[src/rtl/fetch_operand_sequencer_pkg.sv]
// Shared definitions for the fetch/operand sequencer: FSM states and the
// instruction fields that select a register-specified shift.
package fetch_operand_sequencer_pkg;

    typedef enum logic [2:0] {
        ST_IDLE,
        ST_FETCH_PC,
        ST_FETCH_INST,
        ST_READ_REGS,
        ST_SHIFT,
        ST_ISSUE
    } fos_state_t;

    localparam int unsigned IMM_BIT    = 25;
    localparam int unsigned RSHIFT_BIT = 4;

endpackage

[src/rtl/fetch_operand_sequencer.sv]
// Multi-cycle strobe sequencer: PC read, instruction fetch, register read,
// shift + PC writeback, then an op_valid/op_ready handshake to execute.
module fetch_operand_sequencer
    import fetch_operand_sequencer_pkg::*;
#(
    parameter int unsigned ADDR_W  = 32,
    parameter int unsigned DATA_W  = 32,
    parameter int unsigned PC_STEP = 4,
    parameter int unsigned CNT_W   = 16
) (
    input  logic              clk,
    input  logic              rst,
    input  logic              start,
    input  logic              stall,
    input  logic              redirect_valid,
    input  logic [ADDR_W-1:0] redirect_pc,
    input  logic [ADDR_W-1:0] pc_data,
    input  logic [DATA_W-1:0] inst,
    input  logic              op_ready,
    output logic              rd_pc,
    output logic              rd_inst,
    output logic              rd_1,
    output logic              rd_2,
    output logic              rd_3,
    output logic              shft_en,
    output logic              wr_pc,
    output logic [ADDR_W-1:0] pc_next,
    output logic [DATA_W-1:0] inst_q,
    output logic              op_valid,
    output logic [CNT_W-1:0]  issue_count
);

    fos_state_t        state, state_nxt;
    logic [ADDR_W-1:0] pc_q;
    logic              load_pc, load_inst, accept;

    always_ff @(posedge clk or posedge rst) begin
        if (rst) begin
            state       <= ST_IDLE;
            pc_q        <= '0;
            inst_q      <= '0;
            issue_count <= '0;
        end else begin
            state <= state_nxt;
            if (load_pc)   pc_q        <= pc_data;
            if (load_inst) inst_q      <= inst;
            if (accept)    issue_count <= issue_count + CNT_W'(1);
        end
    end

    // Outputs are gated by rst so they clear immediately, not at the next edge.
    always_comb begin
        state_nxt = state;
        load_pc   = 1'b0;
        load_inst = 1'b0;
        accept    = 1'b0;
        rd_pc     = 1'b0;
        rd_inst   = 1'b0;
        rd_1      = 1'b0;
        rd_2      = 1'b0;
        rd_3      = 1'b0;
        shft_en   = 1'b0;
        wr_pc     = 1'b0;
        pc_next   = '0;
        op_valid  = 1'b0;
        if (!rst) begin
            if (redirect_valid) begin
                wr_pc   = 1'b1;
                pc_next = redirect_pc;
                if (state != ST_IDLE)               state_nxt = ST_FETCH_PC;
                if (state == ST_ISSUE && op_ready)  accept    = 1'b1;
            end else if (stall) begin
                op_valid = (state == ST_ISSUE);
            end else begin
                unique case (state)
                    ST_IDLE: if (start) state_nxt = ST_FETCH_PC;
                    ST_FETCH_PC: begin
                        rd_pc     = 1'b1;
                        load_pc   = 1'b1;
                        state_nxt = ST_FETCH_INST;
                    end
                    ST_FETCH_INST: begin
                        rd_inst   = 1'b1;
                        load_inst = 1'b1;
                        state_nxt = ST_READ_REGS;
                    end
                    ST_READ_REGS: begin
                        rd_1      = 1'b1;
                        rd_2      = 1'b1;
                        rd_3      = !inst_q[IMM_BIT] && inst_q[RSHIFT_BIT];
                        state_nxt = ST_SHIFT;
                    end
                    ST_SHIFT: begin
                        shft_en   = 1'b1;
                        wr_pc     = 1'b1;
                        pc_next   = pc_q + ADDR_W'(PC_STEP);
                        state_nxt = ST_ISSUE;
                    end
                    ST_ISSUE: begin
                        op_valid = 1'b1;
                        if (op_ready) begin
                            accept    = 1'b1;
                            state_nxt = start ? ST_FETCH_PC : ST_IDLE;
                        end
                    end
                    default: state_nxt = ST_IDLE;
                endcase
            end
        end
    end

endmodule
[config.mk]
export PLATFORM = ihp-sg13g2
export DESIGN_NAME = fetch_operand_sequencer
export DESIGN_NICKNAME = d
export VERILOG_FILES = /design/src/rtl/fetch_operand_sequencer_pkg.sv /design/src/rtl/fetch_operand_sequencer.sv
export SDC_FILE = /design/constraint.sdc
export NUM_CORES = 1
export LEC_CHECK = 0
export ABC_CLOCK_PERIOD_IN_PS = 2900
export CORE_MARGIN = 18
export CORE_UTILIZATION = 55
export CTS_BUF_LIST = sg13g2_buf_16
export DETAILED_ROUTE_END_ITERATION = 6
export DONT_BUFFER_PORTS = 1
export PLACE_DENSITY = 0.73
export SETUP_SLACK_MARGIN = 0.4
export SLEW_MARGIN = 20
export SYNTH_ARGS = -nofsm -noshare
export SYNTH_HDL_FRONTEND = slang
export SYNTH_SLANG_ARGS = --single-unit
[constraint.sdc]
create_clock -name clk -period 2.9 [get_ports clk]
set_input_delay 0.435 -clock clk [delete_from_list [all_inputs] [get_ports clk]]
set_output_delay 0.435 -clock clk [all_outputs]
set_load 0.03 [all_outputs]
Word level (Yosys, flattened, before mapping)
Cells that the tools add are included.
Cells by class
  add/sub/neg operators: 2
  equality and inequality tests: 9
  muxes and demuxes: 43
  bitwise gates (word level): 1
  reduce and logical (&&, ||, !) cells: 6
Operators with widths (number)
  $mux W32: 4
  $mux W1: 33
  $add A32 B3 Y32 const B: 1
  $pmux W3 S6: 1
  $add A16 B1 Y16 const B: 1
  $mux W3: 5
  $eq A3 B2 Y1 const B: 2
  $eq A3 B3 Y1 const B: 2
  $ne A3 B3 Y1 const B: 2
  $reduce_and A5 Y1: 1
  $ne A2 B1 Y1 const B: 2
  $eq A3 B1 Y1 const B: 1
  $logic_not A3 Y1: 1
  $reduce_bool A3 Y1: 1
  $logic_and A1 B1 Y1: 2
  $logic_not A1 Y1: 1
  $not A1 Y1: 1
Storage, ports and cells
  bits in registers: 83
  input bits: 102
  output and inout port bits: 88
  logic and storage cells: 65

Logic depth before layout (Yosys ltp)
Gate-level depths: netlist of run 1.
  depth in word-level cells: 6
  depth in mapped cells: 8
  depth with buffers taken out: 6

Worst setup path before layout of run 1
Ideal clock, no wire load.
  kind: input to register
  start: input rst
  end: register state[1]
  setup time: 0.120 ns
  arrival: 2.091 ns
  required time: 2.780 ns
  slack: 0.689 ns
  stages on the path: 4
  buffers on the path: 1
  cells stage by stage: buf_2 > inv_1 > nand2_1 > a21o_1
Between the ends
  cells in the longest elaborated chain, start to end: 2
Ends and longest elaborated chain
  from (decl): RTL line fetch_operand_sequencer.sv:12  | input logic rst,
  $not A1 Y1 (no source line)
  $reduce_and A5 Y1 (no source line)
  to (signal assigned): RTL line fetch_operand_sequencer.sv:44  | state <= state_nxt;
  to (decl): RTL line fetch_operand_sequencer.sv:33  | fos_state_t state, state_nxt;
Every way passes these cells.
A chain may end at the register's enable or synchronous reset.

Final worst setup path of run 1
  start: register pc_q[2]
  end: output pc_next[26]
Between the ends
  cells in the longest elaborated chain, start to end: 5
Ends and longest elaborated chain
  from (decl): RTL line fetch_operand_sequencer.sv:34  | logic [ADDR_W-1:0] pc_q;
  from (signal assigned): RTL line fetch_operand_sequencer.sv:45  | if (load_pc) pc_q <= pc_data;
  $add A32 B3 Y32: RTL line fetch_operand_sequencer.sv:96  | pc_next = pc_q + ADDR_W'(PC_STEP);
  $mux W32: RTL line fetch_operand_sequencer.sv:75  | unique case (state)
  $mux W32: RTL line fetch_operand_sequencer.sv:72  | end else if (stall) begin
  $mux W32: RTL line fetch_operand_sequencer.sv:67  | if (redirect_valid) begin
  $mux W32: RTL line fetch_operand_sequencer.sv:66  | if (!rst) begin
  to (decl): RTL line fetch_operand_sequencer.sv:27  | output logic [ADDR_W-1:0] pc_next,
Every way passes these cells.

==> results of run 1 <==
==> state kept, by name, summed over array words and instances, names as in the netlist <==
name         flops
inst_q          32
issue_count     16
pc_q            32
state            3
==> cells in the final DEF, fill, tap and decap left out <==
cell type,netlist,final
and2_1,7,7
inv_1,20,33
or4_1,1,1
o21ai_1,36,36
and3_1,3,3
or2_1,2,2
nand2_1,45,45
nor4_2,2,2
buf_1,11,38
buf_4,8,1
nor2_1,13,13
a22oi_1,3,3
nor2b_1,1,1
a21o_1,2,2
nor3_2,2,2
xor2_1,24,24
nor3_1,5,5
nand4_1,8,8
dfrbpq_1,83,83
and4_1,1,1
mux2_1,64,64
nand3b_1,3,3
a21oi_1,5,5
nor4_1,1,1
nand2b_1,3,3
xnor2_1,20,20
or3_1,1,1
buf_16,0,17
nand3_1,24,24
==> stage by stage <==
step	worst slack, ns	cells	cell area (sq um)
after detailed placement	0.729	413	7750
after global routing	0.469	448	8630
final	0.659	448	8630
after global placement	0.801	413	7750
after floorplan	0.688	408	7860
after CTS	0.423	443	8590
==> timing repair <==
item | 4_1_cts | 5_1_grt
setup buffers | 0 | 5
endpoints found under the setup margin | 0 | 8
hold buffers | 0 | 0
==> Yosys cell counts, types with 5 or more instances <==
master    count
dfrbpq_1     83
nor3_1        5
nand3_1      24
and2_1        7
buf_2         5
o21ai_1      36
nand2_1      45
inv_1        20
nor2_1       13
xor2_1       24
buf_8         5
a21oi_1       5
xnor2_1      20
mux2_1       64
buf_1        11
buf_4         8
nand4_1       8
==> report_power, final <==
part           internal (W)  total [W]  switching [W]
sequential          0.00209    0.00249       0.000392
clock              0.000858    0.00122       0.000359
combinational      0.000291   0.000492       0.000200
total               0.00324    0.00419       0.000951
==> layout make-up <==
type / count / area [sq um] / share of cell area
clock buffers: 17 / 771 / 0.0893
flip-flops and latches: 83 / 4070 / 0.471
multi-input cells: 276 / 3320 / 0.385
inverters: 20 / 109 / 0.0126
repair buffers: 39 / 290 / 0.0336
clock inverters: 13 / 70.8 / 0.00820
==> cell families (layout without fill, tap and decap cells) <==
family                 count (synthesis)  count (layout)  share of synthesized area
AO/OA/AOI/OAI                         46              46                     0.0547
multiplexers                          64              64                      0.148
flip-flops                            83              83                      0.517
buffers and inverters                 49              89                     0.0596
AND/OR/NAND/NOR                      122             122                      0.139
XOR/XNOR                              44              44                     0.0813
==> critical path, cell delays in order (launching register included) <==
cell      delay (ns)
dfrbpq_1        0.24
nand4_1         0.19
buf_4           0.13
nor3_2          0.14
buf_1           0.20
nand4_1         0.20
xnor2_1         0.17
o21ai_1         0.32
==> final timing paths <==
kind                                   to     start  slack [ns]  depth (start not counted)
max                           pc_next[26]   pc_q[2]        0.66                          7
min                               pc_q[0]   pc_q[0]        0.32                          1
max reg2reg                     inst_q[0]  state[2]        1.22                          5
min reg2reg                       pc_q[0]   pc_q[0]        0.32                          1
max in group asynchronous        pc_q[16]       rst        1.69                          4
min in group asynchronous  issue_count[5]       rst        0.44                          1
==> per-layer routing <==
metal | vias up | track usage | share of wire
Metal1 | 1514 | - | -
Metal5 | - | 0 | 0
Metal4 | 0 | 0 | 0.014
Metal2 | 1304 | 0.196 | 0.50
Metal3 | 33 | 0.142 | 0.48
==> flow_metrics.tcl, run 1 <==
set metrics [dict create \
    cp-end-kind "output pin" \
    cp.required_ns 2.47 \
    taps 0 \
    wl_metal3_um 7300 \
    wl_metal4_um 212 \
    yosysUniqueCellTypes 30 \
    setup_tns_ns 0 \
    grt_max_degree 17 \
    violations "fanout limit" \
    fin_worst_skew_ns 0.0111 \
    drv_fanout 1 \
    run_status "finished with violations" \
    antenna_cells 0 \
    p_per_area_nw_per_um2 486 \
    clk_latency_ns 0.22 \
    grt_setup_unrepaired "false" \
    area_delta_synth_final_pct 9.84 \
    critPathArrivalTime_ns 1.81 \
    cts_max_path_buffers 2 \
    grt-ovfl-total 0 \
    clk_pin_slew_ns 0.02 \
    vias 2851 \
    ys_seq_area_frac 0.517 \
    io_pins 190 \
    maxSlewHeadroom 0.821 \
    dp_hpwl_um 12400 \
    hp-class "reg -> reg" \
    synth_top_area_frac 0.517 \
    start_util 0.563 \
    drive_gt1_frac 0.0491 \
    die_area_sq_um 24200 \
    drc 0 \
    fillers 681 \
    viasPerCell 6.36 \
    p_leak_nw 392 \
    critPathMaxFanout 8 \
    htreeDepth 4 \
    hold_violations 0 \
    synth_fp_nets 510 \
    worstSetupPathType "reg -> out" \
    port_buffers 0 \
    clockRootBuffer "buf_16" \
    synthTopCellsByArea "dfrbpq_1 (52%), mux2_1 (15%), xor2_1 (4.4%), nand2_1 (4.2%), o21ai_1 (4.2%)" \
    clock-sinks 83 \
    die_w_um 156 \
    synth_largest_area_cell "dfrbpq_1" \
    wirelength_metal2_um 7540 \
    max_freq_mhz 446 \
    synth_warnings 1 \
    fin_util 0.619 \
    antenna_found_initial 0 \
    power_w 0.00419 \
    ant_nets 0 \
    nets 539 \
    post_synth.cell_area_avg_sq_um 19.3 \
    grt_first_pass_wirelength_um 21900 \
    vdd_drop_max_uv 6700 \
    firstDrtPassIters 4 \
    post-route-period-util 0.773 \
    cp-start-kind "register" \
    ys_ff_latch 83 \
    syn_area_sq_um 7860 \
    maxCapViolCount 0 \
    rows 31 \
    drt_wl_total_um 15100 \
    drt-wirelength-per-cell_um 33.6 \
    coreArea_sq_um 13900 \
    fin_crit_ns 2.24 \
    synth_ff_type "dfrbpq_1" \
    fin_hold_ws_ns 0.320 \
    setup_viol 0 \
    place_congestion 0.599 \
    grt_pass1_vias 2966 \
    numCtsBuffers 17 \
    cts_tree "done" \
    tightest_slew_ns 0.449 \
    grt_use_total 0.0830 \
    die-height_um 156 \
    drv_slew 0 \
    first_iter_violations 159 \
    synth_cells 408 \
    cts_resized 0 \
]
Note: power is estimated with default switching activity, not from simulation.
==> run 2: changes to the inputs <==
--- a/config.mk
+++ b/config.mk
@@ -5,13 +5,14 @@
 export SDC_FILE = /design/constraint.sdc
 export NUM_CORES = 1
 export LEC_CHECK = 0
-export ABC_CLOCK_PERIOD_IN_PS = 2900
+export ABC_AREA = 1
+export ABC_CLOCK_PERIOD_IN_PS = 2000
 export CORE_MARGIN = 18
 export CORE_UTILIZATION = 55
 export CTS_BUF_LIST = sg13g2_buf_16
 export DETAILED_ROUTE_END_ITERATION = 6
 export DONT_BUFFER_PORTS = 1
-export PLACE_DENSITY = 0.73
+export PLACE_DENSITY = 0.76
 export SETUP_SLACK_MARGIN = 0.4
 export SLEW_MARGIN = 20
 export SYNTH_ARGS = -nofsm -noshare
==> constraint.sdc (replaced) <==
create_clock -name clk -period 2 [get_ports clk]
set_input_delay 0.3 -clock clk [delete_from_list [all_inputs] [get_ports clk]]
set_output_delay 0.3 -clock clk [all_outputs]
set_load 0.03 [all_outputs]
==> flow_metrics.tcl, run 2 <==
set metrics [dict create \
    run_status "finished with violations" \
    violations "fanout limit, setup timing" \
    synth_ff_type "dfrbpq_1" \
    drc 0 \
    drt-wirelength-per-cell_um 29.2 \
    clk_latency_ns 0.21 \
    synth_most_common_cell "dfrbpq_1" \
    synthTopCellsByCount "dfrbpq_1 (83), inv_1 (79), nand2_1 (59), nor2_1 (48), o21ai_1 (37)" \
    die_w_um 154 \
    taps 0 \
    rows 30 \
    r2r_slack_ns 0.51 \
    wl_metal4_um 452 \
    start_util 0.573 \
    p_leak_nw 303 \
    clk_pin_slew_ns 0.03 \
    die_area_sq_um 23700 \
    tightest_slew_ns 0.474 \
    fillers 549 \
    cp.required_ns 1.70 \
    place_congestion 0.591 \
    worstSetupPathType "reg -> out" \
    startpoint "pc_q[3]" \
    drv_slew 0 \
    reg2reg_from "state[1]" \
    max_freq_mhz 392 \
    grt_use_total 0.0966 \
    wirelength_metal2_um 9500 \
    grt_first_pass_wirelength_um 25500 \
    maxSlewHeadroom 0.811 \
    r2r-end "issue_count[8]" \
    fin_worst_skew_ns 0.00304 \
    coreArea_sq_um 13300 \
    synth_fp_nets 580 \
    yosysUniqueCellTypes 25 \
    fin_util 0.744 \
    hold_violations 0 \
    layout_commonest_cell "buf_1" \
    synthTopCellsByArea "dfrbpq_1 (53%), mux2_1 (8.6%), inv_1 (5.6%), nand2_1 (5.6%), nor2_1 (4.6%)" \
    clock-sinks 83 \
    cp-end-kind "output pin" \
    antenna_found_initial 0 \
    cts_max_path_buffers 2 \
    grt_max_degree 17 \
    critPathMaxFanout 7 \
    cp-start-kind "register" \
    nets 713 \
    multiInputGateArea_sq_um 3100 \
    wl_metal3_um 8180 \
    post-route-period-util 1.28 \
    htreeDepth 4 \
    maxCapViolCount 0 \
    viasPerCell 5.95 \
    ant_nets 0 \
    vdd_drop_max_uv 6770 \
    drv_fanout 1 \
    port_buffers 0 \
    worst-r2r-cell-count 12 \
    grt_pass1_vias 3557 \
    synth_largest_area_cell "dfrbpq_1" \
    synth_cells 478 \
    critPathArrivalTime_ns 2.25 \
    hp-class "in -> reg" \
    seq_area_sq_um 4080 \
    post_synth.cell_area_avg_sq_um 16.0 \
    dp_hpwl_um 13800 \
    drive_gt1_frac 0.203 \
    holdBufCountCts 0 \
    cts_tree "done" \
    reg.largest.list "inst_q x32, pc_q x32, issue_count x16" \
    antenna_cells 0 \
    place_ws_ns -0.272 \
    setup_viol 18 \
    endpoint "pc_next[30]" \
    die-height_um 154 \
    grt-ovfl-total 0 \
    clockRootBuffer "buf_16" \
    worst_slack_ns -0.551 \
    io_pins 190 \
    area_delta_synth_final_pct 29.8 \
    synth_top_area_frac 0.532 \
    p_per_area_nw_per_um2 630 \
    final_cell_mix "buf_1 (91), inv_1 (79), dfrbpq_1 (73), nand2_1 (39), nor2_1 (38)" \
    ys_ff_latch 83 \
    firstDrtPassIters 4 \
    ys_seq_area_frac 0.532 \
    fin_crit_ns 2.55 \
    numCtsBuffers 17 \
    syn_area_sq_um 7640 \
    grt_setup_unrepaired "true" \
    synth_warnings 1 \
    drt_wl_total_um 18100 \
    vias 3703 \
    first_iter_violations 242 \
]
==> run 2: cell types whose count changed in the layout (fill, tap and decap cells not counted), moves of 10 or more <==
cell / before / now
dfrbpq_1: 83 / 73
a21oi_1: 5 / 31
buf_1: 38 / 91
inv_2: 0 / 13
nand2_2: 0 / 23
nor2_1: 13 / 38
inv_1: 33 / 79
dfrbpq_2: 0 / 10
xor2_1: 24 / 4
nor2_2: 0 / 10
buf_8: 0 / 23
buf_2: 0 / 16
mux2_1: 64 / 36
==> run 2: final cells by class <==
class / count / area share
multi-input combinational: 295 / 0.313
inverter: 81 / 0.0503
sequential: 83 / 0.412
timing repair buffer: 133 / 0.140
clock buffer: 17 / 0.0778
clock inverter: 13 / 0.00714
==> run 2: through the flow <==
step	area (sq um)	TNS, ns	hold WS (ns)	total power, W	cells
after floorplan	7700	-2.29	0.278	0.00388	478
after global placement	8550	-1.48	0.304	0.00415	549
after detailed placement	8550	-2.19	0.307	0.00421	549
after CTS	9530	-4.27	0.189	0.00604	586
after global routing	9920	-10.55	0.190	0.00649	622
final	9920	-7.54	0.204	0.00625	622
==> run 2: worst min-delay path by stage <==
stage / endpoint / cells past startpoint / slack (ns) / start
6_report: pc_q[15] / 2 / 0.20 / pc_data[15]
5_1_grt: pc_q[24] / 2 / 0.19 / pc_data[24]
4_1_cts: pc_q[14] / 2 / 0.19 / pc_data[14]
3_5_place_dp: pc_q[18] / 2 / 0.31 / pc_q[18]
3_3_place_gp: pc_q[24] / 2 / 0.30 / pc_q[24]
2_1_floorplan: pc_q[30] / 2 / 0.28 / pc_q[30]
==> run 2: metal layers <==
layer / track usage / vias to the layer above / share of wire
Metal3: 0.155 / 98 / 0.45
Metal4: 0.000968 / 0 / 0.025
Metal1: - / 1873 / -
Metal2: 0.241 / 1732 / 0.52
Metal5: 0 / - / 0
==> run 2: kinds of logic (layout without fill, tap and decap cells) <==
group                     Yosys count  count (layout)  share of synthesized area
muxes                              36              36                     0.0855
and+or+nand+nor                   174             174                      0.190
DFF                                83              83                      0.532
AOI/OAI and AO/OA                  69              69                     0.0824
xor gates and xnor gates           16              16                     0.0304
buffers and inverters             100             244                     0.0793
==> run 2: what timing repair did <==
action,in CTS,in global routing
pin swaps,8,20
cloned,0,0
gates resized for setup,23,40
hold endpoints to repair,0,0
setup buffers,7,36
endpoints found under the setup margin,37,39
==> run 2: power breakdown <==
| group | total [W] | switching (W) | internal (W) |
|---|---|---|---|
| Combinational | 0.00109 | 0.000598 | 0.000493 |
| Clock | 0.00180 | 0.000550 | 0.00125 |
| Sequential | 0.00336 | 0.000418 | 0.00295 |
==> run 2: critical path, cell delays in order (launching register included) <==
cell and delay, ns:
dfrbpq_2 0.19, nand2_2 0.07, nor3_2 0.09, nand4_1 0.10
buf_2 0.12, nor3_2 0.10, nand4_1 0.17, nor3_2 0.13
nand4_1 0.17, nor3_2 0.12, nand4_1 0.17, nor3_2 0.12
buf_8 0.11, nand3_1 0.11, nand2_1 0.07, nand3_1 0.10
nand2_2 0.11
==> run 3: changes to the inputs <==
--- a/config.mk
+++ b/config.mk
@@ -12,8 +12,8 @@
 export CTS_BUF_LIST = sg13g2_buf_16
 export DETAILED_ROUTE_END_ITERATION = 6
 export DONT_BUFFER_PORTS = 1
+export MAX_ROUTING_LAYER = Metal4
 export PLACE_DENSITY = 0.76
-export SETUP_SLACK_MARGIN = 0.4
 export SLEW_MARGIN = 20
 export SYNTH_ARGS = -nofsm -noshare
 export SYNTH_HDL_FRONTEND = slang
==> flow_metrics.tcl, run 3 (synthesized netlist as in run 2, its figures left out) <==
set metrics [dict create \
    cp-start-kind "register" \
    violations "fanout limit, setup timing" \
    area_delta_synth_final_pct 25.1 \
    final_cell_mix "inv_1 (86), dfrbpq_1 (81), buf_1 (61), nand2_1 (47), nor2_1 (43)" \
    cp.required_ns 1.70 \
    clk_latency_ns 0.22 \
    whs_path_depth 2 \
    fin_worst_skew_ns 0.0154 \
    cp.depth 18 \
    crit_slowest_cell "dfrbpq_2" \
    firstDrtPassIters 4 \
    die_w_um 154 \
    grt_pass1_vias 3589 \
    port_buffers 0 \
    coreArea_sq_um 13300 \
    dpl-instance-area_sq_um 8520 \
    rows 30 \
    vias 3487 \
    critPathMaxFanout 7 \
    crit_chain "nand2_2 > nor3_2 > nand4_1 > buf_2 > nor3_2 > nand4_1 > buf_2 > nor3_2 > nand4_1 > nor3_2 > nand4_1 > nor3_2 > buf_8 > nand2_2 > nand2_2 > nand3_1 > o21ai_1 > buf_8" \
    layout_commonest_cell "inv_1" \
    die-height_um 154 \
    antenna_cells 0 \
    ant_nets 0 \
    globalRoutemetal2Util 0.250 \
    nets 678 \
    start_util 0.573 \
    run_status "finished with violations" \
    place_congestion 0.739 \
    hp-class "in -> reg" \
    drv_fanout 1 \
    max_freq_mhz 378 \
    drt_wl_total_um 17300 \
    critPathMaxStageDelay_ns 0.19 \
    p_per_area_nw_per_um2 633 \
    drt-wirelength-per-cell_um 29.5 \
    cp_num_buf_inv 4 \
    grt_util_metal3 0.160 \
    post-route-period-util 1.32 \
    critPathArrivalTime_ns 2.35 \
    viasPerCell 5.94 \
    setup_viol 18 \
    fin_hold_ws_ns 0.196 \
    drive_gt1_frac 0.153 \
    drv_slew 0 \
    maxSlewHeadroom 0.797 \
    path_delay_family "simple AND/OR/NAND/NOR gates" \
    fin_area_sq_um 9550 \
    cts_max_path_buffers 2 \
    maxCapViolCount 0 \
    setup_tns_ns -7.70 \
    busiest_layer "Metal2" \
    hold_violations 0 \
    cp_common_cell "nor3_2" \
    grt_use_total 0.139 \
    grt_first_pass_wirelength_um 26200 \
    clock-sinks 83 \
    fin_util 0.716 \
    p_leak_nw 314 \
    worstSetupPathType "reg -> out" \
    grt-ovfl-total 0 \
    grt_use_metal4 0.000968 \
    cp-end-kind "output pin" \
    tightest_slew_ns 0.509 \
    vdd_drop_max_uv 7170 \
    clockRootBuffer "buf_16" \
    die_area_sq_um 23700 \
    io_pins 190 \
    drc 0 \
    numCtsBuffers 17 \
    reg.largest.list "inst_q x32, pc_q x32, issue_count x16" \
    fin_crit_ns 2.65 \
    first_iter_violations 229 \
    worst_slack_ns -0.647 \
    holdBufCountCts 0 \
    taps 0 \
    grt_setup_unrepaired "true" \
    antenna_found_initial 0 \
    cts_tree "done" \
    grt_max_degree 17 \
    clk_pin_slew_ns 0.02 \
    worst-r2r-cell-count 12 \
    htreeDepth 4 \
    dp_hpwl_um 13400 \
]
## run 3: per-stage QoR
stage	instances	setup slack, ns	total power [W]
floorplan	478	-0.319	0.00388
global placement	546	-0.266	0.00415
detailed placement	546	-0.375	0.00420
CTS	606	-0.592	0.00605
global route	587	-0.804	0.00629
finish	587	-0.647	0.00605
## run 3: timing repair
item	4_1_cts	5_1_grt
setup endpoints to repair	16	23
hold endpoints to repair	0	0
pin swaps	10	9
gates cloned	0	0
resized for setup	14	14
setup buffers	32	7
## run 3: path summary, 6_finish.rpt
kind	endpoint	slack, ns	start
max in group asynchronous	inst_q[27]	1.01	rst
hold / removal	pc_q[21]	0.20	pc_data[21]
setup reg to reg	issue_count[8]	0.30	state[2]
min in group asynchronous	pc_q[22]	0.42	rst
setup / recovery	pc_next[27]	-0.65	pc_q[2]
hold reg to reg	pc_q[13]	0.31	pc_q[13]
## run 3: layout make-up
cell class	count	area, sq um
clock inverter	13	70.8
inverter	81	466
clock buffer	17	771
sequential	83	4070
timing repair buffer	98	1140
fill	593	3780
multi-input combinational	295	3040
## run 3: layer usage
metal   vias up  wire [um]
Metal5        -          0
Metal4        0        349
Metal3       77       8010
Metal2     1594       8960
Metal1     1816          -
## run 3: power by group
group | switching [W] | total (W) | internal [W]
combinational | 0.000529 | 0.000926 | 0.000397
clock | 0.000537 | 0.00178 | 0.00124
sequential | 0.000411 | 0.00335 | 0.00293
